==> src/rtl/ctrl_pkg.sv <==
// Shared constants for the fetch-stage PC: default geometry, reset vector,
// the PC next-value select encoding and a constant-foldable clog2.
package ctrl_pkg;

    localparam int PROG_CTR_WID_DEF = 10;
    localparam int STACK_DEPTH_DEF  = 8;
    localparam int RESET_VEC_DEF    = 0;

    localparam logic [1:0] SEL_INC  = 2'd0;
    localparam logic [1:0] SEL_HOLD = 2'd1;
    localparam logic [1:0] SEL_TGT  = 2'd2;
    localparam logic [1:0] SEL_POP  = 2'd3;

    function automatic int clog2(input int n);
        int r;
        r = 0;
        for (int i = 0; i < 31; i++) begin
            if ((1 << i) < n) r = i + 1;
        end
        return r;
    endfunction

endpackage

==> src/rtl/ctrl_ret_stack.sv <==
// Circular return-address LIFO with push/pop/replace and sticky ovf/unf.
// State updates on the clock edge; a push when full overwrites the oldest entry.
module ctrl_ret_stack
    import ctrl_pkg::*;
#(
    parameter int WID   = PROG_CTR_WID_DEF,
    parameter int DEPTH = STACK_DEPTH_DEF
) (
    input  logic                         clk,
    input  logic                         reset,
    input  logic                         push,
    input  logic                         pop,
    input  logic                         replace,
    input  logic [WID-1:0]               din,
    output logic [WID-1:0]               top,
    output logic [clog2(DEPTH+1)-1:0]    cnt,
    output logic                         full,
    output logic                         empty,
    output logic                         ovf,
    output logic                         unf
);

    localparam int PTR_W = clog2(DEPTH);
    localparam int CNT_W = clog2(DEPTH + 1);
    localparam logic [PTR_W-1:0] PTR_ONE = PTR_W'(1);
    localparam logic [CNT_W-1:0] CNT_ONE = CNT_W'(1);
    localparam logic [CNT_W-1:0] CNT_MAX = CNT_W'(DEPTH);

    logic [WID-1:0]   mem_q [DEPTH];
    logic [PTR_W-1:0] sp_q, sp_d, sp_m1;
    logic [CNT_W-1:0] cnt_q, cnt_d;
    logic             ovf_q, ovf_d, unf_q, unf_d;
    logic             wr_en;
    logic [PTR_W-1:0] wr_idx;

    assign sp_m1 = sp_q - PTR_ONE;
    assign empty = (cnt_q == '0);
    assign full  = (cnt_q == CNT_MAX);
    assign top   = empty ? '0 : mem_q[sp_m1];
    assign cnt   = cnt_q;
    assign ovf   = ovf_q;
    assign unf   = unf_q;

    always_comb begin
        sp_d   = sp_q;
        cnt_d  = cnt_q;
        ovf_d  = ovf_q;
        unf_d  = unf_q;
        wr_en  = 1'b0;
        wr_idx = sp_q;
        if (replace) begin
            // Replacing on an empty stack degenerates into a plain push.
            wr_en = 1'b1;
            if (empty) begin
                sp_d  = sp_q + PTR_ONE;
                cnt_d = CNT_ONE;
            end else begin
                wr_idx = sp_m1;
            end
        end else if (push) begin
            wr_en = 1'b1;
            sp_d  = sp_q + PTR_ONE;
            if (full) ovf_d = 1'b1;
            else      cnt_d = cnt_q + CNT_ONE;
        end else if (pop) begin
            if (empty) begin
                unf_d = 1'b1;
            end else begin
                sp_d  = sp_m1;
                cnt_d = cnt_q - CNT_ONE;
            end
        end
    end

    always_ff @(posedge clk) begin
        if (reset) begin
            sp_q  <= '0;
            cnt_q <= '0;
            ovf_q <= 1'b0;
            unf_q <= 1'b0;
        end else begin
            sp_q  <= sp_d;
            cnt_q <= cnt_d;
            ovf_q <= ovf_d;
            unf_q <= unf_d;
        end
    end

    always_ff @(posedge clk) begin
        if (wr_en) mem_q[wr_idx] <= din;
    end

endmodule

==> src/rtl/ctrl_pc_ret_stack.sv <==
// Fetch PC with EX redirects (branch/call/return) and an integrated return stack.
// Redirects land one cycle after sampling; stall freezes sequential fetch only.
module ctrl_pc_ret_stack
    import ctrl_pkg::*;
#(
    parameter int                      PROG_CTR_WID = PROG_CTR_WID_DEF,
    parameter int                      STACK_DEPTH  = STACK_DEPTH_DEF,
    parameter logic [PROG_CTR_WID-1:0] RESET_VEC    = PROG_CTR_WID'(RESET_VEC_DEF)
) (
    input  logic                              clk,
    input  logic                              reset,
    input  logic                              stall,
    input  logic                              branch_taken_EX,
    input  logic                              call_EX,
    input  logic                              ret_EX,
    input  logic [PROG_CTR_WID-1:0]           nxt_prog_ctr_EX,
    input  logic [PROG_CTR_WID-1:0]           ret_addr_EX,
    output logic [PROG_CTR_WID-1:0]           prog_ctr,
    output logic [PROG_CTR_WID-1:0]           stack_top,
    output logic [clog2(STACK_DEPTH+1)-1:0]   stack_cnt,
    output logic                              stack_full,
    output logic                              stack_empty,
    output logic                              stack_ovf,
    output logic                              stack_unf
);

    localparam logic [PROG_CTR_WID-1:0] PC_ONE = PROG_CTR_WID'(1);

    logic [PROG_CTR_WID-1:0] prog_ctr_q, prog_ctr_d;
    logic [1:0]              sel;
    logic                    push, pop, replace;

    always_comb begin
        sel     = SEL_INC;
        push    = 1'b0;
        pop     = 1'b0;
        replace = 1'b0;
        if (call_EX && ret_EX) begin
            replace = 1'b1;
            sel     = SEL_TGT;
        end else if (call_EX) begin
            push = 1'b1;
            sel  = SEL_TGT;
        end else if (ret_EX) begin
            // An empty-stack return falls back to the EX target.
            pop = 1'b1;
            sel = stack_empty ? SEL_TGT : SEL_POP;
        end else if (branch_taken_EX) begin
            sel = SEL_TGT;
        end else if (stall) begin
            sel = SEL_HOLD;
        end
    end

    always_comb begin
        prog_ctr_d = prog_ctr_q + PC_ONE;
        case (sel)
            SEL_HOLD: prog_ctr_d = prog_ctr_q;
            SEL_TGT:  prog_ctr_d = nxt_prog_ctr_EX;
            SEL_POP:  prog_ctr_d = stack_top;
            default:  prog_ctr_d = prog_ctr_q + PC_ONE;
        endcase
    end

    always_ff @(posedge clk) begin
        if (reset) prog_ctr_q <= RESET_VEC;
        else       prog_ctr_q <= prog_ctr_d;
    end

    assign prog_ctr = prog_ctr_q;

    ctrl_ret_stack #(
        .WID   (PROG_CTR_WID),
        .DEPTH (STACK_DEPTH)
    ) u_ret_stack (
        .clk     (clk),
        .reset   (reset),
        .push    (push),
        .pop     (pop),
        .replace (replace),
        .din     (ret_addr_EX),
        .top     (stack_top),
        .cnt     (stack_cnt),
        .full    (stack_full),
        .empty   (stack_empty),
        .ovf     (stack_ovf),
        .unf     (stack_unf)
    );

endmodule

==> config.mk <==
export PLATFORM = asap7
export DESIGN_NAME = ctrl_pc_ret_stack
export DESIGN_NICKNAME = d
export VERILOG_FILES = /design/src/rtl/ctrl_pkg.sv /design/src/rtl/ctrl_ret_stack.sv /design/src/rtl/ctrl_pc_ret_stack.sv
export SDC_FILE = /design/constraint.sdc
export NUM_CORES = 1
export LEC_CHECK = 0
export BUFFER_PORTS_ARGS = -buffer_cell BUFx2_ASAP7_75t_R
export CAP_MARGIN = 5
export CELL_PAD_IN_SITES_DETAIL_PLACEMENT = 1
export CELL_PAD_IN_SITES_GLOBAL_PLACEMENT = 2
export CORE_MARGIN = 1
export CORE_UTILIZATION = 39
export CORNER = BC
export DETAILED_ROUTE_END_ITERATION = 16
export PLACE_DENSITY = 0.81
export SYNTH_ARGS = -nofsm -noshare
export SYNTH_HDL_FRONTEND = slang
export SYNTH_SLANG_ARGS = --single-unit
==> constraint.sdc <==
# times in ps, capacitances in fF
create_clock -name clk -period 290 [get_ports clk]
set_input_delay 14.5 -clock clk [delete_from_list [all_inputs] [get_ports clk]]
set_output_delay 14.5 -clock clk [all_outputs]
set_load 5 [all_outputs]
==> Word level (Yosys, flattened, before mapping) <==
Memory sizes are Yosys's and may differ from the RTL's.
Cells that the tools add are included.
{ "classes": {"reduce_logical": 7, "mux": 30, "order_cmp": 0, "n_mul": 0, "div_mod_pow": 0, "add_sub_neg": 5, "eq_ne": 7, "n_bitwise": 2, "n_shift": 0} }
{ "ops": {"columns": ["operator", "count"], "rows": [
  ["case mux 10 bit (3 select lines)", 1],
  ["two-way mux 4 bit", 6],
  ["two-way mux 3 bit", 6],
  ["two-way mux 1 bit", 12],
  ["adder 10 x 1 -> 10 bit (second input constant)", 1],
  ["two-way mux 10 bit", 1],
  ["two-way mux 2 bit", 4],
  ["AND reduction 4 bit", 2],
  ["adder 4 x 1 -> 4 bit (second input constant)", 1],
  ["equality test 2 bit (second input constant)", 2],
  ["equality test 4 bit (second input constant)", 1],
  ["logical NOT 4 bit", 1],
  ["subtractor 4 x 1 -> 4 bit (second input constant)", 1],
  ["adder 3 x 1 -> 3 bit (second input constant)", 1],
  ["!= test 3 x 1 -> 1 bit (second input constant)", 1],
  ["!= test 3 x 2 -> 1 bit (second input constant)", 1],
  ["AND reduction 3 bit", 1],
  ["nonzero test 3 bit", 1],
  ["subtractor 3 x 1 -> 3 bit (second input constant)", 1],
  ["equality test 2 x 1 -> 1 bit (second input constant)", 1],
  ["!= test 2 bit (second input constant)", 1],
  ["NOT 1 bit", 2],
  ["AND reduction 2 bit", 1],
  ["logical AND 1 bit", 1]
]} }
{ "totals": {"elab_cells": 57, "regBits": 19, "n_memories": 1, "romBits": 0, "ramBits": 80, "latchBits": 0} }
{ "mem_list": {"columns": ["name", "words", "width", "read_ports", "rd_ports_with_merged_regs", "wr", "line_no", "text"], "rows": [
  ["u_ret_stack.mem_q", 8, 10, 1, 0, 1, "ctrl_ret_stack.sv:29", "logic [WID-1:0] mem_q [DEPTH];"]
]} }

==> Depth between registers and ports, before layout <==
Gate-level depths: netlist of the first run.
{ "logic_depth": {"word_depth": 7, "depth_mapped": 10, "mapped_depth_nobuf": 7} }

==> Modules after synthesis <==
A second synthesis of the first run with hierarchy kept.
{ "hier_totals": {"cells_unflattened": 574, "hier_area_um2": 75.481} }
{ "by_module_without_submodules": {"columns": ["mod", "cells_each", "seq_area_each_um2", "area_per_inst_um2", "instances"], "rows": [
  ["ctrl_ret_stack", 475, 25.952, 63.598, 1],
  ["ctrl_pc_ret_stack", 99, 2.916, 11.883, 1]
]} }

==> Worst setup path after synthesis of the first run <==
No wires, ideal clock.
{ "synth_timing": {"path_kind": "register to register", "from": "register u_ret_stack.cnt_q[1] (netlist: u_ret_stack.cnt[1])", "to": "memory u_ret_stack.mem_q[6][9] (netlist name)", "setup_slack_ps": 79.4, "n_path_buf": 2, "setup_time_ps": 15.0, "period_less_slack_ps": 210.6, "path_stages_with_launch": 10, "arrival_time_ps": 195.5, "path_cell_list": "DFFHQNx1 > AND3x2 > NAND2x2 > INVx4 > BUFx12f > OR3x1 > AO21x1 > BUFx6f > NAND2x1 > OA21x2"} }
{ "synth_via": {"elab_chain_cells": 3} }
{ "synth_rtl": {"columns": ["item", "line_no", "text"], "rows": [
  ["start: declaration", "ctrl_ret_stack.sv:31", "logic [CNT_W-1:0] cnt_q, cnt_d;"],
  ["start signal: assignment", "ctrl_ret_stack.sv:83", "cnt_q <= cnt_d;"],
  ["logical NOT 4 bit", "ctrl_ret_stack.sv:37", "assign empty = (cnt_q == '0);"],
  ["two-way mux 3 bit", "ctrl_ret_stack.sv:54", "if (empty) begin"],
  ["two-way mux 3 bit", "ctrl_ret_stack.sv:51", "if (replace) begin"],
  ["end: declaration", "ctrl_ret_stack.sv:29", null]
]} }
Every way passes these cells.

==> Worst setup path in the final report of the first run <==
{ "layout_timing": {"from": "register u_ret_stack.sp_q[0]", "to": "output port stack_top[5]"} }
{ "layout_via": {"elab_chain_cells": 3} }
{ "layout_rtl": {"columns": ["item", "line_no", "text"], "rows": [
  ["start: declaration", "ctrl_ret_stack.sv:30", "logic [PTR_W-1:0] sp_q, sp_d, sp_m1;"],
  ["start signal: assignment", "ctrl_ret_stack.sv:82", "sp_q <= sp_d;"],
  ["subtractor 3 x 1 -> 3 bit", "ctrl_ret_stack.sv:36", "assign sp_m1 = sp_q - PTR_ONE;"],
  ["memory (8 x 10 bit)", null, null],
  ["two-way mux 10 bit", "ctrl_ret_stack.sv:39", "assign top = empty ? '0 : mem_q[sp_m1];"],
  ["end: declaration", "ctrl_pc_ret_stack.sv:19", "output logic [PROG_CTR_WID-1:0] stack_top,"]
]} }
Every way passes these cells.

==> results.cfg, run 1 <==
[clocking]
cts_sinks = 99
numCtsBuffers = 9
path_clk_slew_ps = 23
cts_tree = built
cts_root_buffer = BUFx4
clk_path_buf_depth = 2
insertion_delay_ps = 51
htree_levels = 3

[placed_design]
placed_cells = 734
io_buffer_count = 53
dpl.hpwl_um = 1293
gp_congestion = 0.5652

[drt]
m2_length_um = 837
drt-wirelength-per-cell_um = 2.406
m4WireLength_um = 112
routed.top_layer = M5
first_pass_iters = 4
drc_errors = 0
routed_wl_um = 1877
via_per_inst = 7.321
first_iter_violations = 91
vias = 5710
m3_wirelength_um = 896
antenna_left = 0

[critical_path]
cp-start-kind = register
end_kind = output port
worstSetupStartpoint = u_ret_stack.sp_q[0]$_SDFFE_PP0P_
crit_fanout = 33
r2r_cells = 7
timing.rr.start = u_ret_stack.cnt[1]$_SDFFE_PP0P_
crit_required_ps = 276
crit_path_cell_trace = BUFx4f > NAND2x1 > AND2x2 > OA222x2 > OR3x1 > INVx1 > BUFx2
slowest_delay_ps = 49
cp.arrival_ps = 262
cpMaxStageDelayCell = DFFHQNx1
path_class = register to output port

[floorplan]
rows = 51
die_h_um = 16.03
die_x_um = 16.03
ios = 54
die_area_sq_um = 256.8
coreArea_sq_um = 192.6
initial_utilization = 0.3984

[run]
drv_cap = 0

[sta]
finalHoldViolations = 0
rsz0062_at_grt = false
fmax_mhz = 3614
tightest_slew_ps = 114.9
setup_viol = 0
min_period_ps = 276.7
post-route-period-util = 0.9543
slew_viol_final = 0
fin_skew_ps = 3.862
fin_tns_setup_ps = 0
relSlewSlack = 0.6409

[hold_path]
worstHoldStart = nxt_prog_ctr_EX[5]
min_delay_path_depth = 5
hp-class = primary input to register

[synth]
synthFlopType = DFFHQNx1
async_reset_ff_frac = 0
synth_seq_area_share = 0.3762
yosysWarnings = 1
synth_comb_area_leader = compound AO/OA/AOI/OAI gates
avgSynthCellArea_sq_um = 0.1270
synth_seq_cells = 99
synth_top_area_cell = DFFHQNx1
yosys.area_share.adder = 0.002660
netlist_instances = 604
synth_xor_area_frac = 0.02717
yosys-top-cells-area = DFFHQNx1 (38%), OA21x2 (12%), NAND2x1 (7.6%), AO21x1 (6.0%), OR3x1 (5.1%)
synth_common_cells = DFFHQNx1 (99), OA21x2 (90), NAND2x1 (67), INVx1 (58), AO21x1 (53)
synthSimpleGateAreaFrac = 0.2358
netlist_area_sq_um = 76.74
synth_compound_area_frac = 0.2732
synth_fp_nets = 631
synth.top_cell.area_share = 0.3762
synth.distinct_cells = 38
synth.most_common_cell = DFFHQNx1

[grt]
grt_usage = 0.08788
grt_overflow = 0
grt_max_degree = 34
grt_first_pass_wirelength_um = 2883
grt_pass1_vias = 5495

[outcome]
status = finished clean

[finish]
final_util = 0.4442
antenna_cells = 0
drive_gt1_frac = 0.4027
layoutNonFillerInstCount = 780
finalNetCount = 700
area_growth_pct = 11.48

[power_and_ir_drop]
ir_drop_v = 0.005877
power.density_nw_per_um2 = 32240
cellLeakagePower_nw = 51.67
## worst max-delay path, delay by kind of cell (launching register included)
kind	cells	cell delay [ps]
compound gates	1	28
buf+inv	3	61
simple gates	3	67
flops	1	49
## area by class of cell
cell class                 instances  area (sq um)
clock inverter                     3        0.2916
sequential                        99         28.87
clock buffer                      13         1.895
fill                            1261         107.0
multi-input combinational        404         41.35
timing repair buffer              99         7.480
inverter                          60         2.683
tap                              102         2.974
## sequential cells by signal, indices dropped and copies added (netlist names)
name	cells
u_ret_stack.sp_q	3
u_ret_stack.ovf	1
u_ret_stack.mem_q	80
prog_ctr	10
u_ret_stack.unf	1
u_ret_stack.cnt	4
## cells in the final DEF, fill, tap and decap left out, types with 2 or more instances in the layout
| cell type | count |
|---|---|
| XOR2x2 | 2 |
| OAI21x1 | 5 |
| AND3x1 | 26 |
| BUFx4 | 9 |
| OA211x2 | 15 |
| BUFx3 | 15 |
| NOR2x1 | 9 |
| OA222x2 | 8 |
| BUFx2 | 84 |
| OR4x1 | 11 |
| AOI21x1 | 2 |
| OR3x1 | 45 |
| AND2x2 | 22 |
| AOI211x1 | 11 |
| OR5x1 | 2 |
| AND4x1 | 7 |
| DFFHQNx1 | 99 |
| INVx1 | 58 |
| AO32x1 | 2 |
| XNOR2x2 | 11 |
| NOR3x1 | 4 |
| AO21x1 | 53 |
| OA22x2 | 3 |
| NAND2x1 | 67 |
| OA21x2 | 90 |
| BUFx12 | 2 |
## power breakdown
part	switching, mW	internal (mW)
Sequential	0.150	0.903
Combinational	0.679	0.660
Clock	0.188	0.179
## path summary, 6_finish.rpt
path                                                     endpoint  slack [ps]
worst max register to register  u_ret_stack.mem_q[1][1]$_DFFE_PP_          36
worst min-delay path                     prog_ctr[5]$_SDFFE_PP0N_           2
worst min register to register  u_ret_stack.mem_q[4][5]$_DFFE_PP_          45
worst max-delay path                                 stack_top[5]          13
## metal layers
layer / global-route usage / vias to the layer above
M1: - / 2224
M6: 0 / 0
M2: 0.2117 / 3227
M7: 0 / -
M5: 0.02103 / 0
M3: 0.1751 / 233
M4: 0.01799 / 26
## stage by stage
| stage | cell area (sq um) | hold WS (ps) | setup WS (ps) | power, mW |
|---|---|---|---|---|
| 2_1_floorplan | 76.73 | 9.234 | 79.43 | 2.220 |
| 3_3_place_gp | 81.14 | 29.96 | 43.96 | 2.394 |
| 3_5_place_dp | 81.14 | 30.59 | 38.44 | 2.406 |
| 4_1_cts | 85.37 | 0.2925 | 4.866 | 2.768 |
| 5_1_grt | 85.54 | 0.08237 | 2.141 | 2.847 |
| 6_report | 85.54 | 1.671 | 13.26 | 2.758 |
## cells by family after synthesis
logic type / count (synthesis)
xor gates and xnor gates: 13
DFF: 99
adders and majority gates: 1
and+or+nand+nor: 198
buffers and inverters: 101
AOI/OAI and AO/OA: 192
## what timing repair did
action | in CTS | in global routing
endpoints found under the setup margin | 0 | 2
hold buffers | 28 | 2
resized for setup | 0 | 2
endpoints found under the hold margin | 68 | 2
setup buffers | 0 | 0
(Power assumes the default switching activity.)
==> inputs of run 2 (changes only) <==
--- a/config.mk
+++ b/config.mk
@@ -5,15 +5,18 @@
 export SDC_FILE = /design/constraint.sdc
 export NUM_CORES = 1
 export LEC_CHECK = 0
-export BUFFER_PORTS_ARGS = -buffer_cell BUFx2_ASAP7_75t_R
+export BUFFER_PORTS_ARGS = -buffer_cell BUFx4_ASAP7_75t_R
 export CAP_MARGIN = 5
 export CELL_PAD_IN_SITES_DETAIL_PLACEMENT = 1
 export CELL_PAD_IN_SITES_GLOBAL_PLACEMENT = 2
 export CORE_MARGIN = 1
-export CORE_UTILIZATION = 39
+export CORE_UTILIZATION = 40
 export CORNER = BC
 export DETAILED_ROUTE_END_ITERATION = 16
-export PLACE_DENSITY = 0.81
+export PLACE_DENSITY = 0.82
+export SLEW_MARGIN = 20
 export SYNTH_ARGS = -nofsm -noshare
 export SYNTH_HDL_FRONTEND = slang
+export SYNTH_HIERARCHICAL = 1
+export SYNTH_MINIMUM_KEEP_SIZE = 0
 export SYNTH_SLANG_ARGS = --single-unit
==> run 2 against run 1 <==
  * Cell area is 0.12% higher
  * Clock power is 1% higher
  * Clock-buffer cell count is 1 higher
  * Largest power group is now sequential cells
  * Highest routed layer unchanged
  * Fmax is 0.30% lower
  * Cell count is 5.4% lower
==> results.cfg, run 2 <==
[outcome]
status = finished clean

[power_and_ir_drop]
p_sw_uw = 864.2
p_seq_frac = 0.428
sw_frac_of_total = 0.3417
internal-power_mw = 1.665
cellLeakagePower_nw = 51.05
p_clk_frac = 0.147
power.density_nw_per_um2 = 29530
ir_drop_v = 0.005386
combPwrFrac = 0.425

[critical_path]
cp.buffers_inverters = 2
cp.arrival_ps = 263
crit_path_cell_trace = BUFx4f > NAND2x1 > AND2x2 > AO21x1 > AO221x1 > AOI21x1 > BUFx4
crit_family = compound AO/OA/AOI/OAI gates
crit_fanout = 35
end_kind = output port
slowest_delay_ps = 43
crit_required_ps = 276
cpMaxStageDelayCell = DFFHQNx1
cp-start-kind = register
path_class = register to output port

[finish]
layoutNonFillerInstCount = 738
mostFrequentLayoutCell = DFFHQNx1
mostFrequentLayoutCells = DFFHQNx1 (99), NAND2x1 (78), BUFx4 (62)
area_growth_pct = 13.46
finalNetCount = 660
postLayoutCellArea_sq_um = 85.64
drive_gt1_frac = 0.3511
antenna_cells = 0
largest_reg_flops = 80
largest_register = u_ret_stack/mem_q

[synth]
netlist_area_sq_um = 75.48
synth_seq_cells = 99
synth_seq_area_share = 0.3825
yosysWarnings = 33
synth_common_cells = DFFHQNx1 (99), NAND2x1 (79), AO21x1 (54), OA21x2 (49), BUFx2 (33)
synth_top_area_cell = DFFHQNx1
yosys-top-cells-area = DFFHQNx1 (38%), NAND2x1 (9.2%), OA21x2 (6.6%), AO21x1 (6.3%), OAI21x1 (4.5%)
avgSynthCellArea_sq_um = 0.1315
synth_fp_nets = 601
synth.most_common_cell = DFFHQNx1
netlist_instances = 574
synth.top_cell.area_share = 0.3825
async_reset_ff_frac = 0
synth.distinct_cells = 37
synthFlopType = DFFHQNx1

[clocking]
cts_tree = built
cts_sinks = 99
path_clk_slew_ps = 22
insertion_delay_ps = 49
cts_root_buffer = BUFx4
htree_levels = 3
cts_setup_buffers = 0
numCtsBuffers = 9
clk_path_buf_depth = 2

[sta]
fmax_mhz = 3603
relSlewSlack = 0.7263
fin_skew_ps = 3.059
finalHoldViolations = 0
setup_viol = 0
fin_tns_setup_ps = 0
post-route-period-util = 0.9572
min_period_ps = 277.6
slew_viol_final = 0
rsz0062_at_grt = false
tightest_slew_ps = 87.57

[drt]
vias = 5430
drt-wirelength-per-cell_um = 2.287
m3_wirelength_um = 817
m4WireLength_um = 117
routed_wl_um = 1688
via_per_inst = 7.358
first_iter_violations = 148
m2_length_um = 718
antenna_left = 0
drc_errors = 0
first_pass_iters = 4

[floorplan]
coreArea_sq_um = 184.4
rows = 50
die_h_um = 15.74
ios = 54
die_area_sq_um = 247.6
die_x_um = 15.74
initial_utilization = 0.4093

[grt]
grt_usage = 0.08494
grt_max_degree = 36
grt_overflow = 0
grt_first_pass_wirelength_um = 2713
grt_pass1_vias = 5223

[hold_path]
hp-class = primary input to register

[placed_design]
dpl_cell_area_sq_um = 80.64
gp_congestion = 0.5572
io_buffer_count = 53
dpl.hpwl_um = 1198
placed_cells = 688

[run]
drv_cap = 0
## run 2: cell count changes in the layout (fill, tap and decap cells not counted), moves of 19 or more
cell	before	now
OA21x2	90	49
NOR2x1	9	28
OAI21x1	5	29
OR3x1	45	8
INVx1	58	31
BUFx4	9	62
BUFx2	84	36
## run 2: power by group through the flow
stage / Combinational, mW / Sequential, mW / Clock (mW)
after floorplan: 0.908 / 1.08 / 0
after global placement: 1.05 / 1.10 / 0
after detailed placement: 1.06 / 1.11 / 0
after CTS: 1.08 / 1.08 / 0.376
after global routing: 1.12 / 1.10 / 0.389
final: 1.08 / 1.08 / 0.371
## run 2: worst paths after layout
path / start / slack (ps) / depth (start not counted) / endpoint
setup / recovery: u_ret_stack/sp_q[1]$_SDFFE_PP0P_ / 12 / 7 / stack_top[4]
hold / removal: reset / 2 / 4 / u_ret_stack/sp_q[2]$_SDFFE_PP0P_
setup reg to reg: u_ret_stack/cnt[0]$_SDFFE_PP0P_ / 23 / 8 / prog_ctr[8]$_SDFFE_PP0N_
hold reg to reg: u_ret_stack/mem_q[0][9]$_DFFE_PP_ / 35 / 1 / u_ret_stack/mem_q[0][9]$_DFFE_PP_
## run 2: metal layers
layer / share of wire / global-route usage
M2: 0.43 / 0.1983
M3: 0.48 / 0.1732
M4: 0.069 / 0.01980
M5: 0.020 / 0.02008
M6: 0 / 0
M7: 0 / 0
## run 2: what timing repair did
item | CTS | global route
gates resized for setup | 0 | 3
setup endpoints to repair | 0 | 8
hold buffers | 33 | 1
hold endpoints to repair | 93 | 1
## run 2: final cells by class
type | count | area (sq um)
clock buffers | 14 | 1.968
clock inverters | 2 | 0.4666
fillers | 1191 | 98.79
inverters | 33 | 1.502
multi-input cells | 392 | 40.93
flip-flops and latches | 99 | 28.87
well taps | 100 | 2.916
repair buffers | 98 | 8.996
## run 2: tightest hold or removal path, stage by stage
cell    delay [ps]
BUFx2           10
BUFx4           18
NOR2x1           8
AO32x1          14
## run 2: cell families (layout without fill, tap and decap cells)
family	after synthesis	count (layout)	synth area share
compound gates	207	207	0.3121
simple gates	181	181	0.2202
flops	99	99	0.3825
buf+inv	83	147	0.07611
xor+xnor	3	3	0.006374
fa+ha+maj	1	1	0.002704
## run 2: per-stage QoR
stage          power (mW)  utilization  setup WS (ps)  hold slack (ps)
3_3_place_gp        2.158       0.4372          34.17            34.52
4_1_cts             2.538       0.4635          5.493           0.1646
2_1_floorplan       1.993            -          17.83            9.765
5_1_grt             2.611       0.4643          2.808          0.09479
6_report            2.529       0.4643          12.42            2.135
3_5_place_dp        2.171       0.4372          29.29            34.98
==> inputs of run 3 (changes only) <==
--- a/config.mk
+++ b/config.mk
@@ -9,11 +9,12 @@
 export CAP_MARGIN = 5
 export CELL_PAD_IN_SITES_DETAIL_PLACEMENT = 1
 export CELL_PAD_IN_SITES_GLOBAL_PLACEMENT = 2
+export CORE_ASPECT_RATIO = 1.4
 export CORE_MARGIN = 1
-export CORE_UTILIZATION = 40
+export CORE_UTILIZATION = 43
 export CORNER = BC
 export DETAILED_ROUTE_END_ITERATION = 16
-export PLACE_DENSITY = 0.82
+export PLACE_DENSITY = 0.87
 export SLEW_MARGIN = 20
 export SYNTH_ARGS = -nofsm -noshare
 export SYNTH_HDL_FRONTEND = slang
==> constraint.sdc (replaced) <==
# times in ps, capacitances in fF
create_clock -name clk -period 345 [get_ports clk]
set_input_delay 17.25 -clock clk [delete_from_list [all_inputs] [get_ports clk]]
set_output_delay 17.25 -clock clk [all_outputs]
set_load 5 [all_outputs]
==> run 3 against run 2 <==
  * Die area is 5.8% lower
  * Sequential share of layout area is 0.16 points higher
  * Register-to-register slack better by 38 ps
  * Critical path depth is 1 lower
  * First-iteration DRC count is 2.7% higher
  * Core utilization is 3.4 points higher
  * Combinational power is 17% lower
  * Cell area is 0.48% lower
  * Non-clock buffer count is 14 lower
  * Clock power is 13% lower
  * Worst hold slack worse by 0.50 ps
  * Critical path type unchanged
  * Highest routed layer unchanged
==> results.cfg, run 3 (synthesized netlist as in run 2, its figures left out) <==
[outcome]
status = finished clean

[finish]
drive_gt1_frac = 0.3349
finalNetCount = 646
fill_cells = 1131
layoutNonFillerInstCount = 738
largest_reg_flops = 80
mostFrequentLayoutCells = DFFHQNx1 (99), NAND2x1 (79), BUFx4 (62)
area_growth_pct = 12.92
mostFrequentLayoutCell = DFFHQNx1
largest_register = u_ret_stack/mem_q
antenna_cells = 0

[sta]
min_period_ps = 308.3
setup_viol = 0
finalHoldViolations = 0
rsz0062_at_grt = false
fin_skew_ps = 4.183
relSlewSlack = 0.5545
hold_ws_ps = 1.632
slew_viol_final = 0
post-route-period-util = 0.8936
fin_tns_setup_ps = 0
fmax_mhz = 3244
tightest_slew_ps = 142.6
finalWorstSetupSlack_ps = 36.71

[floorplan]
rows = 57
coreArea_sq_um = 171.2
initial_utilization = 0.4409
ios = 54
die_area_sq_um = 233.3
die_x_um = 13.20
die_h_um = 17.68

[drt]
m2_length_um = 660
routed_wl_um = 1682
drc_errors = 0
first_iter_violations = 152
drt-wirelength-per-cell_um = 2.279
m3_wirelength_um = 901
first_pass_iters = 4
m4WireLength_um = 90
via_per_inst = 7.314
antenna_left = 0
vias = 5398

[critical_path]
cpMaxStageDelayCell = DFFHQNx1
cp.arrival_ps = 291
cp.buffers_inverters = 2
crit_path_cell_trace = INVx1 > OA211x2 > OR3x1 > OA211x2 > AO21x1 > BUFx4
regToRegSetupSlack_ps = 61
crit_family = compound AO/OA/AOI/OAI gates
crit_required_ps = 328
crit_path_frequent_cell = OA211x2
crit_fanout = 18
cp-start-kind = register
cp.depth = 6
r2r_cells = 7
end_kind = output port
path_class = register to output port
slowest_delay_ps = 79

[power_and_ir_drop]
cellLeakagePower_nw = 50.06
ir_drop_v = 0.007837
sw_frac_of_total = 0.3466
finalPower_mw = 2.133
combPwrFrac = 0.420
p_sw_uw = 739.2
power.density_nw_per_um2 = 25020
p_clk_frac = 0.152
p_seq_frac = 0.428
internal-power_mw = 1.393

[clocking]
cts_hold_buf = 20
numCtsBuffers = 9
cts_sinks = 99
cts_setup_buffers = 0
path_clk_slew_ps = 25
clk_path_buf_depth = 2
cts_resized = 0
insertion_delay_ps = 51
htree_levels = 3
cts_root_buffer = BUFx4
cts_tree = built

[grt]
grt_pass1_vias = 5290
grt_usage = 0.08791
grt_overflow = 0
grt_first_pass_wirelength_um = 2668
grt_max_degree = 36

[run]
drv_cap = 0

[hold_path]
hp-class = primary input to register
min_delay_path_depth = 4

[placed_design]
dpl.hpwl_um = 1190
post-place-ws_ps = 65.35
placed_cells = 698
gp_congestion = 0.5324
io_buffer_count = 53
## run 3: worst reg2reg max path, stage delays in order, from the launching register on
cell      delay, ps
DFFHQNx1         59
NAND3x2          17
OR2x6            24
INVx4            17
NOR2x1           38
AO32x1           83
NOR2x1           22
AO21x1           15
## run 3: stage by stage
step | util | cell area (sq um)
floorplan | - | 75.48
global placement | 0.4707 | 80.58
detailed placement | 0.4707 | 80.58
CTS | 0.4962 | 84.94
global route | 0.4979 | 85.23
finish | 0.4979 | 85.23
## run 3: power groups by stage
stage / sequential (mW) / clock (mW) / combinational (mW)
6_report: 0.914 / 0.324 / 0.895
5_1_grt: 0.926 / 0.338 / 0.933
4_1_cts: 0.914 / 0.327 / 0.897
3_5_place_dp: 0.933 / 0 / 0.889
3_3_place_gp: 0.931 / 0 / 0.879
2_1_floorplan: 0.912 / 0 / 0.763
## run 3: cell type report
cell class	count	area, sq um	area share
tap	114	3.324	0.03900
timing repair buffer	84	7.771	0.09117
sequential	99	28.87	0.3387
clock inverter	4	1.079	0.01266
clock buffer	12	1.823	0.02138
inverter	33	1.502	0.01762
multi-input combinational	392	40.87	0.4795
## run 3: final timing paths
path / endpoint / start
setup / recovery: stack_top[8] / u_ret_stack/sp_q[0]$_SDFFE_PP0P_
hold / removal: prog_ctr[4]$_SDFFE_PP0N_ / nxt_prog_ctr_EX[4]
setup reg to reg: u_ret_stack/mem_q[7][3]$_DFFE_PP_ / u_ret_stack/cnt[0]$_SDFFE_PP0P_
hold reg to reg: u_ret_stack/mem_q[0][2]$_DFFE_PP_ / u_ret_stack/mem_q[0][2]$_DFFE_PP_
## run 3: metal layers
| layer | GRT usage | vias to the layer above | part of all wire |
|---|---|---|---|
| M1 | - | 2101 | - |
| M2 | 0.1882 | 3031 | 0.39 |
| M3 | 0.1980 | 237 | 0.54 |
| M4 | 0.01770 | 29 | 0.054 |
| M5 | 0.01873 | 0 | 0.018 |
| M6 | 0 | 0 | 0 |
| M7 | 0 | - | 0 |
